This design was run with a modified .lib file in place of the original IHP SG13G2 PDK's. Gate delays, capacitances and power were changed (see the excerpt below), so these are not the results of the original IHP SG13G2. The PDK's .lef, .gds and wire RC files are unchanged.

==> config.mk <==
export PLATFORM = ihp-sg13g2
export DESIGN_NAME = set_job_fifo
export DESIGN_NICKNAME = d
export VERILOG_FILES = /design/src/rtl/set_job_fifo.sv
export SDC_FILE = /design/constraint.sdc
export NUM_CORES = 1
export LEC_CHECK = 0
export BUFFER_PORTS_ARGS = -buffer_cell sg13g2_buf_2
export CORE_MARGIN = 24
export CORE_UTILIZATION = 28
export DETAILED_ROUTE_END_ITERATION = 16
export GPL_TIMING_DRIVEN = 0
export LIB_FILES = /design/modified/sg13g2_stdcell_typ_1p20V_25C.lib
export PLACE_DENSITY = 0.48
export SLEW_MARGIN = 10
export SYNTH_ARGS = -nofsm -noshare
export SYNTH_HDL_FRONTEND = slang
export SYNTH_SLANG_ARGS = --single-unit
==> constraint.sdc <==
create_clock -name clk_i -period 1.2 [get_ports clk_i]
set_input_delay 0.12 -clock clk_i [delete_from_list [all_inputs] [get_ports clk_i]]
set_output_delay 0.12 -clock clk_i [all_outputs]
set_load 0.005 [all_outputs]
==> src/rtl/set_job_fifo.sv <==
// DEPTH-entry FIFO of SET job descriptors (central, radius, mode) between the
// host input interface and the SET compute core, with flush, occupancy and drop flag.
module set_job_fifo #(
    parameter int CENTRAL_W = 24,
    parameter int RADIUS_W  = 12,
    parameter int MODE_W    = 2,
    parameter int DEPTH     = 4,
    parameter int CNT_W     = $clog2(DEPTH + 1)
) (
    input  logic                 clk_i,
    input  logic                 rst_ni,
    input  logic                 clear_i,
    input  logic                 in_valid_i,
    output logic                 in_ready_o,
    input  logic [CENTRAL_W-1:0] central_i,
    input  logic [RADIUS_W-1:0]  r_i,
    input  logic [MODE_W-1:0]    mode_i,
    output logic                 out_valid_o,
    input  logic                 out_ready_i,
    output logic [CENTRAL_W-1:0] central_o,
    output logic [RADIUS_W-1:0]  r_o,
    output logic [MODE_W-1:0]    mode_o,
    output logic [CNT_W-1:0]     count_o,
    output logic                 drop_o
);

    localparam int PTR_W = $clog2(DEPTH);

    typedef struct packed {
        logic [CENTRAL_W-1:0] central;
        logic [RADIUS_W-1:0]  radius;
        logic [MODE_W-1:0]    mode;
    } job_t;

    job_t             mem_q [DEPTH];
    job_t             in_job;
    job_t             head;

    logic [PTR_W-1:0] wr_ptr_q, wr_ptr_d;
    logic [PTR_W-1:0] rd_ptr_q, rd_ptr_d;
    logic [CNT_W-1:0] count_q, count_d;
    logic             drop_q, drop_d;

    logic             full;
    logic             empty;
    logic             push;
    logic             pop;

    // Full/empty come from the registered count only, so the handshake
    // outputs never depend combinationally on in_valid_i or out_ready_i.
    assign full  = (count_q == CNT_W'(DEPTH));
    assign empty = (count_q == '0);
    assign push  = in_valid_i & ~full;
    assign pop   = out_ready_i & ~empty;

    assign in_job = '{central: central_i, radius: r_i, mode: mode_i};

    // NOTE: every signal gets a default at the top of always_comb so no path leaves it unassigned (no latch).
    always_comb begin
        wr_ptr_d = wr_ptr_q;
        rd_ptr_d = rd_ptr_q;
        count_d  = count_q;
        drop_d   = drop_q;
        if (clear_i) begin
            wr_ptr_d = '0;
            rd_ptr_d = '0;
            count_d  = '0;
            drop_d   = 1'b0;
        end else begin
            if (push) wr_ptr_d = wr_ptr_q + 1'b1;
            if (pop)  rd_ptr_d = rd_ptr_q + 1'b1;
            unique case ({push, pop})
                2'b10:   count_d = count_q + 1'b1;
                2'b01:   count_d = count_q - 1'b1;
                default: count_d = count_q;
            endcase
            if (in_valid_i && full) drop_d = 1'b1;
        end
    end

    // NOTE: state registers use non-blocking assignments so all flops update together at the edge.
    always_ff @(posedge clk_i or negedge rst_ni) begin
        if (!rst_ni) begin
            wr_ptr_q <= '0;
            rd_ptr_q <= '0;
            count_q  <= '0;
            drop_q   <= 1'b0;
        end else begin
            wr_ptr_q <= wr_ptr_d;
            rd_ptr_q <= rd_ptr_d;
            count_q  <= count_d;
            drop_q   <= drop_d;
        end
    end

    // NOTE: storage is deliberately not reset; empty masking hides stale entries.
    always_ff @(posedge clk_i) begin
        if (push && !clear_i) mem_q[wr_ptr_q] <= in_job;
    end

    assign head = mem_q[rd_ptr_q];

    assign in_ready_o  = ~full;
    assign out_valid_o = ~empty;
    assign central_o   = empty ? '0 : head.central;
    assign r_o         = empty ? '0 : head.radius;
    assign mode_o      = empty ? '0 : head.mode;
    assign count_o     = count_q;
    assign drop_o      = drop_q;

endmodule
==> ihp-sg13g2_excerpts/config.mk <==
# Some lines of ihp-sg13g2/config.mk
# The design's config.mk overrides what is set with ?=.
export DONT_USE_CELLS += \
sg13g2_lgcp_1 \
sg13g2_sighold \
sg13g2_slgcp_1 \
sg13g2_dfrbp_2
export IO_PLACER_V ?= Metal2
export IO_PLACER_H ?= Metal3
export MIN_ROUTING_LAYER    ?= Metal2
export MAX_ROUTING_LAYER    ?= Metal5
==> ihp-sg13g2_excerpts/tech.lef <==
# Some lines of ihp-sg13g2/lef/sg13g2_tech.lef
LAYER Metal2
  TYPE ROUTING ;
  DIRECTION VERTICAL ;
  PITCH 0.48 ;
  WIDTH 0.20 ;
END Metal2
LAYER Metal3
  TYPE ROUTING ;
  DIRECTION HORIZONTAL ;
  PITCH 0.42 ;
  WIDTH 0.20 ;
END Metal3
LAYER Metal4
  TYPE ROUTING ;
  DIRECTION VERTICAL ;
  PITCH 0.48 ;
  WIDTH 0.20 ;
END Metal4
LAYER Metal5
  TYPE ROUTING ;
  DIRECTION HORIZONTAL ;
  PITCH 0.42 ;
  WIDTH 0.20 ;
END Metal5
# Some lines of ihp-sg13g2/lef/sg13g2_stdcell.lef
SITE CoreSite
  CLASS CORE ;
  SIZE 0.48 BY 3.78 ;
END CoreSite
==> ihp-sg13g2_excerpts/setRC.tcl <==
# Some lines of ihp-sg13g2/setRC.tcl
# kohm/um and pF/um, for estimates until the routed wires are extracted.
set_layer_rc -layer Metal2 -resistance 2.53519E-03 -capacitance 1.69121E-04
set_layer_rc -layer Metal3 -resistance 1.54329E-03 -capacitance 1.82832E-04
set_layer_rc -layer Metal4 -resistance 6.31424E-04 -capacitance 1.66454E-04
set_layer_rc -layer Metal5 -resistance 6.84051E-04 -capacitance 8.57431E-05
set_wire_rc -signal -resistance 2.07259E-03 -capacitance 1.73072E-04
set_wire_rc -clock -resistance 2.48603E-03 -capacitance 1.44812E-04
==> ihp-sg13g2_excerpts/modified/cells.lib <==
/* Modified .lib (not the original IHP SG13G2 values) */
/* Excerpt of the modified library that the flow read. Cells: for some kinds of gate, the type with
   the most total area after synthesis of the first run. Some cells of the worst setup path after
   synthesis of the first run are included. Some of that path's arcs have their delay table, with
   only the index points near the path's slews and loads. Of an arc's conditions, only those that
   set its delay on the path are kept. The other tables are samples, cut to their first index
   points. Everything else is left out. */
/* /design/modified/sg13g2_stdcell_typ_1p20V_25C.lib (modified) */
library (sg13g2_stdcell_typ_1p20V_25C) {
  delay_model : table_lookup;
  capacitive_load_unit (1,pf);
  leakage_power_unit : "1pW";
  time_unit : "1ns";
  voltage_unit : "1V";
  nom_voltage : 1.2;
  power_lut_template (POWER_7x7ds1) {
    variable_1 : input_transition_time;
    variable_2 : total_output_net_capacitance;
  }
  lu_table_template (TIMING_DELAY_7x7ds1) {
    variable_1 : input_net_transition;
    variable_2 : total_output_net_capacitance;
  }
  power_lut_template (passive_POWER_7x1ds1) {
    variable_1 : input_transition_time;
  }
  cell (sg13g2_a21oi_1) {
    area : 9.072;
    cell_leakage_power : 74.41;
    pin (Y) {
      direction : "output";
      function : "!((A1*A2)+B1)";
      timing () {
        related_pin : "A1";
        timing_sense : negative_unate;
        timing_type : combinational;
        cell_rise (TIMING_DELAY_7x7ds1) {
          index_1 ("0.0186, 0.0966");
          index_2 ("0.001, 0.0234, 0.039");
          values ( \
            "0.0333062, 0.126879, 0.190803", \
            "0.0515799, 0.149925, 0.214149" \
          );
        }
      }
    }
    pin (A1) {
      direction : "input";
      capacitance : 0.00247141;
    }
    pin (A2) {
      direction : "input";
      capacitance : 0.00250058;
    }
    pin (B1) {
      direction : "input";
      capacitance : 0.0023602;
    }
  }
  cell (sg13g2_and2_1) {
    area : 9.072;
    cell_leakage_power : 110.088;
    pin (X) {
      direction : "output";
      function : "(A*B)";
      timing () {
        related_pin : "A";
        timing_sense : positive_unate;
        timing_type : combinational;
        cell_rise (TIMING_DELAY_7x7ds1) {
          index_1 ("0.0186, 0.0966, 0.174");
          index_2 ("0.001, 0.0234");
          values ( \
            "0.0623196, 0.126977", \
            "0.092578, 0.15815", \
            "0.112434, 0.178783" \
          );
        }
      }
      internal_power () {
        related_pin : "B";
        rise_power (POWER_7x7ds1) {
          index_1 ("0.0186, 0.0966");
          index_2 ("0.001, 0.0234");
          values ( \
            "0.0143033, 0.01504", \
            "0.013852, 0.0145115" \
          );
        }
      }
    }
    pin (A) {
      direction : "input";
      capacitance : 0.00226288;
    }
    pin (B) {
      direction : "input";
      capacitance : 0.00225715;
    }
  }
  cell (sg13g2_buf_16) {
    area : 45.36;
    pin (X) {
      direction : "output";
      function : "A";
      timing () {
        related_pin : "A";
        timing_sense : positive_unate;
        timing_type : combinational;
        cell_rise (TIMING_DELAY_7x7ds1) {
          index_1 ("0.0186, 0.0966");
          index_2 ("0.001, 0.3744");
          values ( \
            "0.0503726, 0.116948", \
            "0.084249, 0.151898" \
          );
        }
      }
    }
    pin (A) {
      direction : "input";
      capacitance : 0.0192664;
    }
  }
  cell (sg13g2_buf_8) {
    area : 23.5872;
    cell_leakage_power : 346.345;
    pin (X) {
      direction : "output";
      function : "A";
    }
    pin (A) {
      direction : "input";
      capacitance : 0.00967933;
    }
  }
  cell (sg13g2_dfrbpq_1) {
    area : 48.9888;
    cell_leakage_power : 234.837;
    pin (Q) {
      direction : "output";
      function : "IQ";
      timing () {
        related_pin : "CLK";
        timing_sense : non_unate;
        timing_type : rising_edge;
        cell_fall (TIMING_DELAY_7x7ds1) {
          index_1 ("0.0186, 0.0966");
          index_2 ("0.001, 0.0234");
          values ( \
            "0.0971996, 0.131744", \
            "0.120893, 0.155517" \
          );
        }
      }
    }
    pin (CLK) {
      direction : "input";
      capacitance : 0.00299125;
      internal_power () {
        rise_power (passive_POWER_7x1ds1) {
          index_1 ("0.0186, 0.0966, 0.174");
          values ( \
            "0.0123724, 0.0119398, 0.0119693" \
          );
        }
      }
    }
    pin (D) {
      direction : "input";
      capacitance : 0.00153319;
    }
    pin (RESET_B) {
      direction : "input";
      capacitance : 0.00549359;
    }
    ff (IQ,IQN) {
      clear : "RESET_B'";
      clocked_on : "CLK";
      next_state : "D";
    }
  }
  cell (sg13g2_inv_1) {
    area : 5.4432;
    cell_leakage_power : 52.9227;
    pin (Y) {
      direction : "output";
      function : "!(A)";
      timing () {
        related_pin : "A";
        timing_sense : negative_unate;
        timing_type : combinational;
        cell_rise (TIMING_DELAY_7x7ds1) {
          index_1 ("0.0186, 0.0966");
          index_2 ("0.001, 0.0234");
          values ( \
            "0.0121332, 0.0500892", \
            "0.0235017, 0.0751536" \
          );
        }
      }
    }
    pin (A) {
      direction : "input";
      capacitance : 0.00237998;
    }
  }
  cell (sg13g2_mux2_1) {
    area : 18.144;
    cell_leakage_power : 140.413;
    pin (X) {
      direction : "output";
      function : "(!S*A0)+(S*A1)";
      timing () {
        related_pin : "S";
        timing_sense : negative_unate;
        timing_type : combinational;
        when : "(A0 * !A1)";
        cell_fall (TIMING_DELAY_7x7ds1) {
          index_1 ("0.0186, 0.0966, 0.174");
          index_2 ("0.001, 0.0234, 0.039");
          values ( \
            "0.128905, 0.190356, 0.223954", \
            "0.159953, 0.221337, 0.255049", \
            "0.179737, 0.241012, 0.274862" \
          );
        }
      }
      internal_power () {
        related_pin : "S";
        rise_power (POWER_7x7ds1) {
          index_1 ("0.0186, 0.0966, 0.174");
          index_2 ("0.001, 0.0234, 0.039");
          values ( \
            "0.0107106, 0.0111597, 0.0111921", \
            "0.0106028, 0.0110291, 0.0110981", \
            "0.010566, 0.0109088, 0.0109815" \
          );
        }
      }
    }
    pin (A0) {
      direction : "input";
      capacitance : 0.00250249;
    }
    pin (A1) {
      direction : "input";
      capacitance : 0.00259615;
    }
    pin (S) {
      direction : "input";
      capacitance : 0.00454528;
    }
  }
  cell (sg13g2_nand2_1) {
    area : 7.2576;
    cell_leakage_power : 56.8719;
    pin (Y) {
      direction : "output";
      function : "!(A*B)";
    }
    pin (A) {
      direction : "input";
      capacitance : 0.00245304;
    }
    pin (B) {
      direction : "input";
      capacitance : 0.0025314;
    }
  }
  cell (sg13g2_nand2b_1) {
    area : 9.072;
    pin (Y) {
      direction : "output";
      function : "!(!A_N*B)";
      timing () {
        related_pin : "A_N";
        timing_sense : positive_unate;
        timing_type : combinational;
        cell_fall (TIMING_DELAY_7x7ds1) {
          index_1 ("0.0186, 0.0966");
          index_2 ("0.001, 0.0234, 0.039");
          values ( \
            "0.0325782, 0.0825167, 0.115838", \
            "0.0493262, 0.0995732, 0.132974" \
          );
        }
      }
    }
    pin (A_N) {
      direction : "input";
      capacitance : 0.00190585;
    }
    pin (B) {
      direction : "input";
      capacitance : 0.00257156;
    }
  }
  cell (sg13g2_nor2_1) {
    area : 7.2576;
    cell_leakage_power : 49.7541;
    pin (Y) {
      direction : "output";
      function : "!(A+B)";
      timing () {
        related_pin : "A";
        timing_sense : negative_unate;
        timing_type : combinational;
        cell_rise (TIMING_DELAY_7x7ds1) {
          index_1 ("0.0186, 0.0966, 0.174");
          index_2 ("0.001, 0.0234, 0.039");
          values ( \
            "0.0327194, 0.134875, 0.204903", \
            "0.0511763, 0.159151, 0.229414", \
            "0.061205, 0.180333, 0.251492" \
          );
        }
      }
    }
    pin (A) {
      direction : "input";
      capacitance : 0.00246295;
    }
    pin (B) {
      direction : "input";
      capacitance : 0.00236444;
    }
  }
  cell (sg13g2_o21ai_1) {
    area : 9.072;
    cell_leakage_power : 51.9224;
    pin (Y) {
      direction : "output";
      function : "!((A1+A2)*B1)";
      timing () {
        related_pin : "A2";
        timing_sense : negative_unate;
        timing_type : combinational;
        cell_rise (TIMING_DELAY_7x7ds1) {
          index_1 ("0.0186, 0.0966");
          index_2 ("0.001, 0.0234");
          values ( \
            "0.0561444, 0.207709", \
            "0.0843815, 0.241912" \
          );
        }
      }
    }
    pin (A1) {
      direction : "input";
      capacitance : 0.00313554;
    }
    pin (A2) {
      direction : "input";
      capacitance : 0.00310676;
    }
    pin (B1) {
      direction : "input";
      capacitance : 0.00298496;
    }
  }
  cell (sg13g2_or3_1) {
    area : 12.7008;
    pin (X) {
      direction : "output";
      function : "(A+B+C)";
      timing () {
        related_pin : "B";
        timing_sense : positive_unate;
        timing_type : combinational;
        cell_rise (TIMING_DELAY_7x7ds1) {
          index_1 ("0.0966, 0.174, 0.3294");
          index_2 ("0.001, 0.0234");
          values ( \
            "0.060507, 0.100909", \
            "0.0759156, 0.117085", \
            "0.0983142, 0.140884" \
          );
        }
      }
    }
    pin (A) {
      direction : "input";
      capacitance : 0.00256829;
    }
    pin (B) {
      direction : "input";
      capacitance : 0.00250235;
    }
    pin (C) {
      direction : "input";
      capacitance : 0.00237905;
    }
  }
  cell (sg13g2_or3_2) {
    area : 14.5152;
    cell_leakage_power : 141.42;
    pin (X) {
      direction : "output";
      function : "(A+B+C)";
    }
    pin (A) {
      direction : "input";
      capacitance : 0.00255983;
    }
    pin (B) {
      direction : "input";
      capacitance : 0.00249632;
    }
    pin (C) {
      direction : "input";
      capacitance : 0.00237274;
    }
  }
  cell (sg13g2_tiehi) {
    area : 7.2576;
    cell_leakage_power : 27.2911;
    pin (L_HI) {
      direction : "output";
      function : "1";
    }
  }
  cell (sg13g2_xor2_1) {
    area : 14.5152;
    cell_leakage_power : 120.131;
    pin (X) {
      direction : "output";
      function : "(A^B)";
      timing () {
        related_pin : "A";
        timing_sense : non_unate;
        timing_type : combinational;
        cell_rise (TIMING_DELAY_7x7ds1) {
          index_1 ("0.0186, 0.0966, 0.174");
          index_2 ("0.001, 0.0234");
          values ( \
            "0.0440446, 0.143", \
            "0.0655047, 0.167825", \
            "0.0786375, 0.188723" \
          );
        }
      }
    }
    pin (A) {
      direction : "input";
      capacitance : 0.00677942;
    }
    pin (B) {
      direction : "input";
      capacitance : 0.00606002;
    }
  }
}
The following results are with the modified .lib, not the original.
Cells and area after synthesis of the first run, for the excerpt's cell types
{"lib_cell": "dfrbpq_1", "count": 160, "total_area_um2": 7838.2}
{"lib_cell": "mux2_1", "count": 145, "total_area_um2": 2630.9}
{"lib_cell": "and2_1", "count": 39, "total_area_um2": 353.8}
{"lib_cell": "buf_8", "count": 10, "total_area_um2": 235.9}
{"lib_cell": "buf_16", "count": 3, "total_area_um2": 136.1}
{"lib_cell": "nor2_1", "count": 6, "total_area_um2": 43.5}
{"lib_cell": "xor2_1", "count": 3, "total_area_um2": 43.5}
{"lib_cell": "a21oi_1", "count": 4, "total_area_um2": 36.3}
{"lib_cell": "nand2_1", "count": 5, "total_area_um2": 36.3}
{"lib_cell": "or3_2", "count": 2, "total_area_um2": 29.0}
{"lib_cell": "o21ai_1", "count": 3, "total_area_um2": 27.2}
{"lib_cell": "or3_1", "count": 2, "total_area_um2": 25.4}
{"lib_cell": "inv_1", "count": 4, "total_area_um2": 21.8}
{"lib_cell": "nand2b_1", "count": 2, "total_area_um2": 18.1}
{"lib_cell": "tiehi", "count": 1, "total_area_um2": 7.3}
{"lib_cell": "other types (13)", "count": 84, "total_area_um2": 2006.7}
{"lib_cell": "total", "count": 473, "total_area_um2": 13490.1}

Worst setup path after synthesis of the first run, arc by arc
OpenSTA, ideal clock, no wires.
{"block": "synth_path_start", "path_kind": "reg2reg", "launch_clk_at_ns": 0.0000}
{"lib_cell": "dfrbpq_1", "pins": "CLK->Q", "edges": "rise->fall", "input_transition_ns": 0.0000, "fanout": 2, "output_load_pF": 0.0145, "cell_delay_ns": 0.1124}
{"lib_cell": "buf_8", "pins": "A->X", "edges": "fall->fall", "input_transition_ns": 0.0335, "fanout": 8, "output_load_pF": 0.0209, "cell_delay_ns": 0.0695}
{"lib_cell": "nand2b_1", "pins": "A_N->Y", "edges": "fall->fall", "input_transition_ns": 0.0215, "fanout": 1, "output_load_pF": 0.0029, "cell_delay_ns": 0.0375}
{"lib_cell": "o21ai_1", "pins": "A2->Y", "edges": "fall->rise", "input_transition_ns": 0.0193, "fanout": 4, "output_load_pF": 0.0180, "cell_delay_ns": 0.1712}
{"lib_cell": "or3_1", "pins": "B->X", "edges": "rise->rise", "input_transition_ns": 0.2014, "fanout": 1, "output_load_pF": 0.0098, "cell_delay_ns": 0.0962}
{"lib_cell": "buf_8", "pins": "A->X", "edges": "rise->rise", "input_transition_ns": 0.0331, "fanout": 2, "output_load_pF": 0.0294, "cell_delay_ns": 0.0666}
{"lib_cell": "buf_16", "pins": "A->X", "edges": "rise->rise", "input_transition_ns": 0.0258, "fanout": 10, "output_load_pF": 0.0758, "cell_delay_ns": 0.0669}
{"lib_cell": "buf_16", "pins": "A->X", "edges": "rise->rise", "input_transition_ns": 0.0296, "fanout": 10, "output_load_pF": 0.0459, "cell_delay_ns": 0.0632}
{"lib_cell": "mux2_1", "pins": "S->X", "edges": "rise->fall", "input_transition_ns": 0.0232, "fanout": 1, "output_load_pF": 0.0015, "cell_delay_ns": 0.1322}
{"block": "synth_path_end", "arrival_ns": 0.8157, "required_time_ns": 1.1238, "path_slack_ns": 0.3081}

The following results are with the modified .lib, not the original.
==> results of run 1 <==
[path summary, 6_finish.rpt]
path	to	slack [ns]
setup / recovery	r_o[11]	0.05
hold / removal	mem_q[3][7]$_DFFE_PP_	0.14
setup reg to reg	mem_q[1][36]$_DFFE_PP_	0.06
hold reg to reg	drop_o$_DFFE_PN0P_	0.21
max in group asynchronous	count_o[2]$_DFFE_PN0P_	0.86
min in group asynchronous	count_o[1]$_DFFE_PN0P_	0.32
[power by group through the flow]
stage | Combinational [mW] | Clock, mW | Sequential (mW)
6_report | 2.63 | 7.64 | 10.6
5_1_grt | 2.81 | 7.99 | 10.7
4_1_cts | 2.60 | 7.72 | 10.6
3_5_place_dp | 2.21 | 0 | 10.7
3_3_place_gp | 2.13 | 0 | 10.6
2_1_floorplan | 1.68 | 0 | 10.5
[layout make-up]
class,count,area [µm²]
Fill cell,2794,28470
Timing Repair Buffer,177,2537
Sequential cell,160,7845
Tie cell,152,1103
Buffer,34,736.6
Multi-Input combinational cell,271,5042
Inverter,4,21.77
Clock buffer,49,1504
[layout by cell type, fill, tap and decap left out, drive strengths merged]
cell	n
dfrbpq	160
inv	4
nand3	3
nand2b	2
a21oi	4
nor4	3
tiehi	152
mux4	38
nor2b	4
o21ai	3
nand3b	1
and2	39
nand2	5
or3	4
a221oi	2
nor2	6
and3	1
dlygate4sd3	42
buf	218
mux2	153
xor2	3
[flip-flops by register name, summed over array words and instances, names as in the netlist]
register,flops
rd_ptr_q,2
count_o,3
wr_ptr_q,2
mem_q,152
drop_o,1
[layer usage]
layer	track usage	routed length, µm
Metal3	0.09361	13520
Metal4	0.0005364	174
Metal2	0.1217	14920
Metal5	0	0
[logic make-up after synthesis]
family                    count (synthesis)
other                                     1
buffers and inverters                    41
AOI/OAI and AO/OA                         9
DFF                                     160
xor gates and xnor gates                  3
and+or+nand+nor                          68
muxes                                   191
[per-stage QoR]
step	setup TNS, ns	utilization	std cells	hold slack (ns)	cell area [µm²]
after floorplan	0	-	624	0.1683	14590
after global placement	0	0.3247	708	0.1930	15350
after detailed placement	-39.72	0.3295	739	0.1874	15570
after CTS	-0.01145	0.3934	839	0.1291	18590
after global routing	-0.2152	0.3976	847	0.1121	18790
final	0	0.3976	847	0.1449	18790
[worst max-delay path, stage by stage (launching register included)]
cell	delay (ns)
sg13g2_dfrbpq_2	0.15
sg13g2_buf_8	0.08
sg13g2_buf_16	0.07
sg13g2_mux4_1	0.21
sg13g2_and2_2	0.09
sg13g2_buf_2	0.07
[what timing repair did]
action	CTS	global route
setup buffers	12	8
hold buffers	42	0
pin swaps	8	12
endpoints found under the hold margin	165	0
gates resized for setup	110	17
endpoints found under the setup margin	165	78
gates cloned	0	0
==> results.md, run 1 <==
| Step | Result | Value |
| --- | --- | --- |
| run status | Run status | finished with violations |
| run status | Failing checks | fanout limit |
| synth | Most common flop cell mapped by yosys | sg13g2_dfrbpq_1 |
| synth | Warning count from the yosys run | 1 |
| clock tree | CTS tree | built |
| floorplan | Area of the core | 0.04726 mm² |
| setup path | Crit-path max FO | 8 |
| pwr | Peak supply drop | 12280 µV |
| grt | Number of global-route vias before repair | 5366 |
| sta | Headroom to the max-slew limit | 0.8969 |
| floorplan | Boundary pin count | 87 |
| setup path | Worst endpoint data arrival time | 1.03 ns |
| setup path | Path depth of the worst reg2reg path | 9 |
| finish | Layout-stage area growth over the synthesis result | 39.29% |
| pwr | Share of power burned in combinational logic | 0.126 |
| pwr | Clock power share | 0.366 |
| synth | Count of distinct cell types in the synthesized netlist | 28 |
| sta | Setup Viol. Count Final | 0 |
| grt | Largest net degree at the start of global routing | 17 |
| sta | Final critical-path share of the clock period | 0.9588 |
| setup path | Endpoint required time on the critical path | 1.08 ns |
| clock tree | Clock Latency Late Sink | 0.35 ns |
| min path | Class of the tightest hold or removal check | in2reg |
| pwr | Switching power | 3.024 mW |
| floorplan | Die Height | 267.5 µm |
| grt | Gr ovfl total | 0 |
| floorplan | Starting density of the core | 0.2854 |
| sta | Number of max-fanout violations in the final report | 1 |
| setup path | Worst reg2reg path startpoint | count_o[2]$_DFFE_PN0P_ |
| synth | Combinational family with the most area after synthesis | multiplexers |
| synth | Post-synth top area cell | sg13g2_dfrbpq_1 |
| clock tree | Clock sink total | 160 |
| synth | Number of standard cells after synthesis | 473 |
| min path | Start point of the worst min-delay path | clear_i |
| drt | Final WL | 28.61 mm |
| sta | Min cycle time layout | 1.151 ns |
| synth | Dominant cells by area after synthesis | sg13g2_dfrbpq_1 (58%), sg13g2_mux2_1 (20%), sg13g2_mux4_1 (11%), sg13g2_and2_1 (2.6%), sg13g2_buf_8 (1.7%) |
| synth | Fraction of synthesized area in multiplexers | 0.3142 |
| sta | Tightest Pin Transition | 0.2584 ns |
| place | Global placer's final weighted congestion | 0.5073 |
| synth | Share of Yosys cell area claimed by the top area cell type | 0.5810 |
| drt | TritonRoute pass-1 iters | 4 |
| sta | RSZ-0062 raised after global routing | yes |
| sta | Fmax | 869.1 MHz |
| setup path | Critical Path End Type | output pin |
| sta | Min setup slack post-route | 0.04939 ns |
| floorplan | Floorplan die width | 267.5 µm |
| pwr | Total power | 20.89 mW |
| synth | Area share of and/or/nand/nor cells after synthesis | 0.04842 |
| drt | Detailed-route vias per instance | 5.432 |
| pwr | Pwr/cell area | 1112 mW/mm² |
| clock tree | Root Buffer | sg13g2_buf_8 |
| place | Pre-CTS setup slack | -0.5659 ns |
| sta | Clock tree skew after final layout | 0.006026 ns |
| pwr | Internal power component | 17.86 mW |
| finish | Inserted Diodes | 0 |
| synth | Most frequent cells after synthesis | sg13g2_dfrbpq_1 (160), sg13g2_mux2_1 (145), sg13g2_and2_1 (39) |
| synth | Post-synthesis sequential area ratio | 0.5810 |
| clock tree | Number of H-tree levels | 5 |
| synth | Average instance area after synthesis | 28.52 µm² |
| sta | Final hold violations | 0 |
| clock tree | Post-CTS clock slew at the launch and capture registers of the worst setup and hold paths | 0.02 ns |
| drt | Count of unresolved DRC violations after routing | 0 |
| synth | Cell with the most instances after synthesis | sg13g2_dfrbpq_1 |
| synth | Compound-cell area share of the yosys netlist | 0.006859 |
| grt | Total global-route track usage | 0.05333 |
| floorplan | Die Outline Area | 0.07155 mm² |
| drt | Via count | 4601 |
| finish | Net count of the finished layout | 892 |
| pwr | Part of the total power dissipated in sequential elements | 0.509 |
| synth | Number of synthesized register bits | 160 |
| pwr | Leakage power figure | 927.4 nW |
| clock tree | Buffer depth of the longest clock path | 3 |
| drt | Post-route antenna net violation count | 0 |
| setup path | Worst Setup Start Kind | flop |
| drt | Violation count after the first detailed-routing iteration | 131 |
| setup path | Critical path class | reg2out |
| synth | Post-synthesis share of cell area spent on xor and xnor gates | 0.003228 |
| place | DPL Wire Length | 22.00 mm |
| synth | Post-synthesis cell area | 0.01349 mm² |
| finish | Proportion of layout cells with a drive suffix above 1 | 0.2680 |
| grt | Initial antenna violation count | 0 |
| pwr | Sw frac | 0.1448 |
| sta | Final-report max-slew violation count | 0 |
| min path | WHS Path Cells | 5 |
| floorplan | Standard-cell row count | 57 |
| grt | Wire length of the first global-routing pass | 42.26 mm |
| place | Count of input and output buffers | 84 |
| clock tree | Clock buffer count from CTS | 49 |
| floorplan | Tapcell Cnt | 0 |
| setup path | Worst Setup SP | rd_ptr_q[0]$_DFFE_PN0P_ |
| job | Reported max-cap violation count | 0 |
| drt | Wire per inst | 33.78 µm |
(Power assumes the default switching activity.)
==> inputs of run 2 (changes only) <==
==> constraint.sdc (replaced) <==
create_clock -name clk_i -period 1.2 [get_ports clk_i]
set_input_delay 0.06 -clock clk_i [delete_from_list [all_inputs] [get_ports clk_i]]
set_output_delay 0.06 -clock clk_i [all_outputs]
set_load 0.005 [all_outputs]
The following results are with the modified .lib, not the original.
==> results.md, run 2 (synthesis results as in run 1) <==
| Step | Result | Value | Delta |
| --- | --- | --- | --- |
| run status | Run status | finished with violations |  |
| run status | Failing checks | fanout limit |  |
| finish | Combined area of the multi-input logic cells | 0.005035 mm² | -0.14% |
| grt | Wire length of the first global-routing pass | 42.11 mm | -0.34% |
| place | Count of input and output buffers | 84 | unchanged |
| clock tree | Root Buffer | sg13g2_buf_8 |  |
| finish | Proportion of layout cells with a drive suffix above 1 | 0.2554 | -0.01261 |
| setup path | Worst Setup Start Kind | flop |  |
| finish | # fillers | 2807 | +0.47% |
| min path | Class of the tightest hold or removal check | reg2reg |  |
| setup path | Endpoint required time on the critical path | 1.47 ns | +0.39 ns |
| finish | Most common cell after layout, fill and taps aside | sg13g2_dfrbpq_1 |  |
| grt | Number of global-route vias before repair | 5327 | -0.73% |
| floorplan | Floorplan die width | 267.5 µm | unchanged |
| clock tree | Clock buffer count from CTS | 49 | unchanged |
| drt | Detailed-route vias per instance | 5.471 | +0.72% |
| finish | Net count of the finished layout | 879 | -1.5% |
| clock tree | Buffer depth of the longest clock path | 3 | unchanged |
| setup path | Worst endpoint data arrival time | 1.41 ns | +0.38 ns |
| sta | Final critical-path share of the clock period | 0.9488 | -0.01003 |
| setup path | Path depth of the worst reg2reg path | 11 | +2 |
| floorplan | Starting density of the core | 0.2854 | unchanged |
| pwr | Part of the total power dissipated in sequential elements | 0.512 | +0.003 |
| clock tree | Post-CTS clock slew at the launch and capture registers of the worst setup and hold paths | 0.02 ns | about the same |
| sta | Setup Viol. Count Final | 0 | unchanged |
| job | Reported max-cap violation count | 0 | unchanged |
| clock tree | Clock Latency Late Sink | 0.35 ns | about the same |
| finish | Final Core Density | 0.3902 | -0.007332 |
| finish | Largest register by flop count | mem_q |  |
| sta | Headroom to the max-slew limit | 0.9011 | +0.004142 |
| setup path | Critical Path End Type | flop |  |
| drt | Final WL | 28.44 mm | -0.59% |
| setup path | Reg2reg setup slack | 0.06 ns | about the same |
| sta | Fmax | 878.3 MHz | +1.1% |
| floorplan | Die Outline Area | 0.07155 mm² | unchanged |
| sta | Number of max-fanout violations in the final report | 1 | unchanged |
| sta | Clock tree skew after final layout | 0.007118 ns | +0.001092 ns |
| floorplan | Tapcell Cnt | 0 | unchanged |
| pwr | Sw frac | 0.1448 | about the same |
| setup path | Crit-path max FO | 8 | unchanged |
| floorplan | Area of the core | 0.04726 mm² | unchanged |
| pwr | Internal power component | 17.75 mW | -0.62% |
| setup path | Worst reg2reg path startpoint | count_o[1]$_DFFE_PN0P_ |  |
| setup path | Critical R2R Capture | mem_q[3][22]$_DFFE_PP_ |  |
| setup path | Critical path class | reg2reg |  |
| sta | Min cycle time layout | 1.139 ns | -0.01203 ns |
| min path | WHS Path Cells | 2 | -3 |
| drt | Violation count after the first detailed-routing iteration | 121 | -7.6% |
| drt | Post-route antenna net violation count | 0 | unchanged |
| sta | RSZ-0062 raised after global routing | yes |  |
| min path | Start point of the worst min-delay path | drop_o$_DFFE_PN0P_ |  |
| grt | Total global-route track usage | 0.05317 | -0.0001583 |
| clock tree | Number of H-tree levels | 5 | unchanged |
| grt | Gr ovfl total | 0 | unchanged |
| finish | Layout-stage area growth over the synthesis result | 36.72% |  |
| floorplan | Standard-cell row count | 57 | unchanged |
| drt | Via count | 4563 | -0.83% |
| floorplan | Boundary pin count | 87 | unchanged |
| pwr | Peak supply drop | 12330 µV | +0.38% |
| sta | Final hold violations | 0 | unchanged |
| drt | TritonRoute pass-1 iters | 4 | unchanged |
| pwr | Share of power burned in combinational logic | 0.120 | -0.006 |
| clock tree | CTS tree | built |  |
| place | Global placer's final weighted congestion | 0.5073 | unchanged |
| floorplan | Die Height | 267.5 µm | unchanged |
| finish | Register cell area after layout | 0.007844 mm² | about the same |
| drt | Count of unresolved DRC violations after routing | 0 | unchanged |
| pwr | Leakage power figure | 933.3 nW | +0.63% |
| grt | Largest net degree at the start of global routing | 17 | unchanged |
| pwr | Pwr/cell area | 1126 mW/mm² | +1.3% |
| grt | Initial antenna violation count | 0 | unchanged |
| place | DPL Wire Length | 22.00 mm | unchanged |
| pwr | Clock power share | 0.368 | +0.002 |
| min path | Sink of the worst hold path | drop_o$_DFFE_PN0P_ |  |
| finish | Most frequent cells in the layout | sg13g2_dfrbpq_1 (157), sg13g2_tiehi (152), sg13g2_mux2_1 (145) |  |
| sta | Setup TNS | 0 ns | unchanged |
| finish | Inserted Diodes | 0 | unchanged |
| sta | Final-report max-slew violation count | 0 | unchanged |
| pwr | Switching power | 3.006 mW | -0.59% |
| sta | Tightest Pin Transition | 0.2480 ns | -0.01039 ns |
| clock tree | Clock sink total | 160 | unchanged |
| setup path | Worst Setup SP | count_o[1]$_DFFE_PN0P_ |  |
| drt | Wire per inst | 34.10 µm | +0.96% |
| finish | Max FFs per register | 152 | unchanged |
## run 2: changes by cell type in the layout (fill, tap and decap cells not counted)
cell and change:
sg13g2_dfrbpq_2 -1, sg13g2_buf_16 -6, sg13g2_dfrbpq_1 +1, sg13g2_buf_2 -3, sg13g2_buf_8 -1, sg13g2_buf_1 -4
sg13g2_buf_4 +1, sg13g2_and2_2 -4, sg13g2_and2_1 +4
## run 2: layout make-up
class / instances / share of cell area
sequential: 160 / 0.4253
buffer: 35 / 0.03758
tie: 152 / 0.05981
inverter: 4 / 0.001181
multi-input combinational: 271 / 0.2730
clock buffer: 49 / 0.08155
timing repair buffer: 163 / 0.1216
## run 2: worst max-delay path: stages (launching register included)
cell and delay [ns]:
sg13g2_dfrbpq_2 0.12, sg13g2_buf_8 0.06, sg13g2_buf_4 0.07, sg13g2_o21ai_1 0.14, sg13g2_buf_2 0.12, sg13g2_or3_1 0.06
sg13g2_buf_8 0.07, sg13g2_buf_16 0.06, sg13g2_buf_16 0.07, sg13g2_buf_16 0.06, sg13g2_buf_8 0.07, sg13g2_mux2_1 0.15
## run 2: worst max path at each step
stage,slack (ns),depth (start not counted),end
final,0.06,11,mem_q[3][22]$_DFFE_PP_
after global routing,-0.006,7,central_o[1]
after CTS,0.0004,7,central_o[11]
after detailed placement,-0.57,10,mem_q[3][36]$_DFFE_PP_
after global placement,0.11,5,central_o[4]
after floorplan,0.31,8,mem_q[3][17]$_DFFE_PP_
## run 2: power by group through the flow
stage,Sequential (mW),Combinational (mW),Clock (mW)
floorplan,10.5,1.68,0
detailed placement,10.7,2.21,0
global placement,10.6,2.13,0
finish,10.6,2.50,7.64
global route,10.7,2.69,8.00
CTS,10.6,2.48,7.72
## run 2: through the flow
stage	area, µm²	total power [mW]	setup slack [ns]	hold WS (ns)	std cells
6_report	18440	20.76	0.06143	0.1935	834
5_1_grt	18440	21.42	-0.006220	0.1864	834
4_1_cts	18240	20.83	0.0004418	0.1959	833
3_5_place_dp	15570	12.90	-0.5659	0.1874	739
3_3_place_gp	15350	12.73	0.1055	0.1930	708
2_1_floorplan	14590	12.17	0.3081	0.1211	624
## run 2: timing repair
action	4_1_cts	5_1_grt
hold buffers	42	0
hold endpoints to repair	167	0
pin swaps	3	6
endpoints found under the setup margin	165	92
resized for setup	87	22
setup buffers	5	1
## run 2: metal layers
metal / GRT usage / routed length, µm / vias to the layer above
Metal2: 0.1217 / 14700 / 2065
Metal5: 0 / 0 / -
Metal3: 0.09314 / 13490 / 29
Metal1: - / - / 2469
Metal4: 0.0004768 / 250 / 0
==> inputs of run 3 (changes only) <==
--- a/config.mk
+++ b/config.mk
@@ -11,7 +11,7 @@
 export DETAILED_ROUTE_END_ITERATION = 16
 export GPL_TIMING_DRIVEN = 0
 export LIB_FILES = /design/modified/sg13g2_stdcell_typ_1p20V_25C.lib
-export PLACE_DENSITY = 0.48
+export SKIP_LAST_GASP = 1
 export SLEW_MARGIN = 10
 export SYNTH_ARGS = -nofsm -noshare
 export SYNTH_HDL_FRONTEND = slang
The following results are with the modified .lib, not the original.
==> results.md, run 3 (synthesis results as in run 1) <==
| Step | Result | Value | Delta |
| --- | --- | --- | --- |
| clock tree | Clock buffer count from CTS | 49 | unchanged |
| clock tree | Number of H-tree levels | 5 | unchanged |
| floorplan | Starting density of the core | 0.2854 | unchanged |
| min path | Class of the tightest hold or removal check | reg2reg |  |
| finish | Final Core Density | 0.3924 | +0.002150 |
| floorplan | Floorplan die width | 267.5 µm | unchanged |
| clock tree | Post-CTS clock slew at the launch and capture registers of the worst setup and hold paths | 0.02 ns | about the same |
| drt | TritonRoute pass-1 iters | 5 | +1 |
| finish | Proportion of layout cells with a drive suffix above 1 | 0.2568 | +0.001409 |
| drt | Count of unresolved DRC violations after routing | 0 | unchanged |
| sta | Min cycle time layout | 1.135 ns | -0.003100 ns |
| floorplan | Area of the core | 0.04726 mm² | unchanged |
| run status | Failing checks | fanout limit |  |
| setup path | Worst reg2reg path startpoint | count_o[1]$_DFFE_PN0P_ |  |
| grt | Wire length of the first global-routing pass | 40.06 mm | -4.9% |
| min path | Start point of the worst min-delay path | drop_o$_DFFE_PN0P_ |  |
| setup path | Worst Setup SP | count_o[1]$_DFFE_PN0P_ |  |
| drt | Post-route antenna net violation count | 0 | unchanged |
| finish | Non-filler cells in the finished layout | 845 | +1.3% |
| floorplan | Standard-cell row count | 57 | unchanged |
| setup path | Crit-path max FO | 8 | unchanged |
| floorplan | Boundary pin count | 87 | unchanged |
| grt | Number of global-route vias before repair | 5139 | -3.5% |
| min path | WHS Path Cells | 2 | unchanged |
| finish | Combined area of the multi-input logic cells | 0.005028 mm² | -0.14% |
| sta | Number of max-fanout violations in the final report | 1 | unchanged |
| finish | Net count of the finished layout | 890 | +1.3% |
| pwr | Peak supply drop | 13310 µV | +8.0% |
| grt | Total global-route track usage | 0.05041 | -0.002757 |
| sta | Min setup slack post-route | 0.06453 ns | +0.003100 ns |
| drt | Top metal layer carrying routed signals | Metal4 |  |
| grt | Initial antenna violation count | 0 | unchanged |
| setup path | Critical Path End Type | flop |  |
| finish | Max FFs per register | 152 | unchanged |
| sta | Headroom to the max-slew limit | 0.8982 | -0.002895 |
| floorplan | Die Height | 267.5 µm | unchanged |
| drt | Metal3 wire length | 11.86 mm | -12% |
| setup path | Path depth of the worst reg2reg path | 11 | unchanged |
| finish | Inserted Diodes | 0 | unchanged |
| place | Number of instances in the placed design | 739 | unchanged |
| drt | Detailed-route vias per instance | 5.342 | -2.4% |
| finish | Most common cell after layout, fill and taps aside | sg13g2_dfrbpq_1 |  |
| setup path | Worst Setup Start Kind | flop |  |
| sta | Tightest Pin Transition | 0.2553 ns | +0.007258 ns |
| finish | Most frequent cells in the layout | sg13g2_dfrbpq_1 (156), sg13g2_tiehi (152), sg13g2_mux2_1 (145) |  |
| finish | Register cell area after layout | 0.007845 mm² | about the same |
| pwr | Leakage power figure | 931.4 nW | -0.20% |
| place | Pre-CTS setup slack | -0.6052 ns | -0.03936 ns |
| floorplan | Die Outline Area | 0.07155 mm² | unchanged |
| finish | Largest register by flop count | mem_q |  |
| sta | Clock tree skew after final layout | 0.003775 ns | -0.003343 ns |
| finish | # fillers | 2797 | -0.36% |
| place | Count of input and output buffers | 84 | unchanged |
| place | Global placer's final weighted congestion | 0.4980 | -1.8% |
| sta | Final-report max-slew violation count | 0 | unchanged |
| floorplan | Tapcell Cnt | 0 | unchanged |
| place | Area after DPL | 0.01557 mm² | unchanged |
| place | DPL Wire Length | 20.59 mm | -6.4% |
| setup path | Worst endpoint data arrival time | 1.40 ns | about the same |
| drt | Metal2 WL | 15.20 mm | +3.4% |
| grt | Largest net degree at the start of global routing | 17 | unchanged |
| clock tree | Root Buffer | sg13g2_buf_8 |  |
| sta | Final critical-path share of the clock period | 0.9462 | -0.002583 |
| drt | Wire per inst | 32.07 µm | -6.0% |
| clock tree | CTS tree | built |  |
| sta | RSZ-0062 raised after global routing | no |  |
| run status | Run status | finished with violations |  |
| setup path | Critical path class | reg2reg |  |
| job | Reported max-cap violation count | 0 | unchanged |
| drt | Violation count after the first detailed-routing iteration | 143 | +18% |
| pwr | Pwr/cell area | 1119 mW/mm² | -0.60% |
| grt | Gr ovfl total | 0 | unchanged |
| drt | Via count | 4514 | -1.1% |
| drt | Routed Metal4 length | 48 µm | -81% |
| clock tree | Clock sink total | 160 | unchanged |
| setup path | Endpoint required time on the critical path | 1.46 ns | about the same |
| sta | Final hold violations | 0 | unchanged |
| sta | Setup Viol. Count Final | 0 | unchanged |
| clock tree | Buffer depth of the longest clock path | 3 | unchanged |
| sta | Fmax | 880.7 MHz | +0.27% |
| sta | Setup TNS | 0 ns | unchanged |
| clock tree | Clock Latency Late Sink | 0.34 ns | about the same |
| finish | Finished Cell Area | 0.01855 mm² | +0.55% |
| drt | Final WL | 27.10 mm | -4.7% |
| finish | Layout-stage area growth over the synthesis result | 37.47% |  |
-- run 3: cell count changes in the layout (fill, tap and decap cells not counted) --
cell	previous run	this run
sg13g2_and2_1	35	39
sg13g2_and2_2	4	0
sg13g2_buf_2	91	97
sg13g2_dfrbpq_1	157	156
sg13g2_buf_1	12	16
sg13g2_dfrbpq_2	3	4
sg13g2_buf_8	65	66
-- run 3: report_power, final --
part	total [mW]	switching, mW	internal (mW)
combinational	2.50	0.635	1.87
sequential	10.6	0.428	10.2
clock	7.65	1.92	5.73
-- run 3: stage by stage --
stage / hold WS (ns) / power [mW]
5_1_grt: 0.1881 / 21.39
4_1_cts: 0.1781 / 20.82
6_report: 0.1761 / 20.75
3_5_place_dp: 0.1734 / 12.85
3_3_place_gp: 0.1717 / 12.75
2_1_floorplan: 0.1211 / 12.17
-- run 3: critical path, stage by stage (launching register included) --
cell	delay, ns
sg13g2_dfrbpq_2	0.12
sg13g2_buf_8	0.06
sg13g2_buf_8	0.07
sg13g2_o21ai_1	0.08
sg13g2_buf_2	0.11
sg13g2_or3_1	0.07
sg13g2_buf_8	0.07
sg13g2_buf_16	0.06
sg13g2_buf_8	0.09
sg13g2_buf_16	0.07
sg13g2_buf_4	0.11
sg13g2_mux2_1	0.15
-- run 3: metal layers --
metal | GRT usage | up-vias
Metal3 | 0.08247 | 19
Metal5 | 0 | -
Metal1 | - | 2498
Metal2 | 0.1232 | 1997
Metal4 | 0 | 0
-- run 3: final timing paths --
kind / endpoint / slack (ns)
hold reg to reg: drop_o$_DFFE_PN0P_ / 0.18
setup / recovery: mem_q[3][36]$_DFFE_PP_ / 0.06
setup reg to reg: mem_q[3][36]$_DFFE_PP_ / 0.06
hold / removal: drop_o$_DFFE_PN0P_ / 0.18
min in group asynchronous: count_o[1]$_DFFE_PN0P_ / 0.26
max in group asynchronous: wr_ptr_q[0]$_DFFE_PN0P_ / 0.92
-- run 3: area by class of cell --
type / instances / area share
Buffer: 34 / 0.03962
Multi-Input combinational cell: 271 / 0.2711
Tie cell: 152 / 0.05949
Inverter: 4 / 0.001174
Timing Repair Buffer: 175 / 0.1244
Clock buffer: 49 / 0.08111
Sequential cell: 160 / 0.4231
-- run 3: timing repair --
action / in CTS / in global routing
pin swaps: 5 / 6
hold endpoints to repair: 165 / 0
hold buffers: 42 / 0
setup endpoints to repair: 158 / 105
resized for setup: 87 / 18
setup buffers: 10 / 8
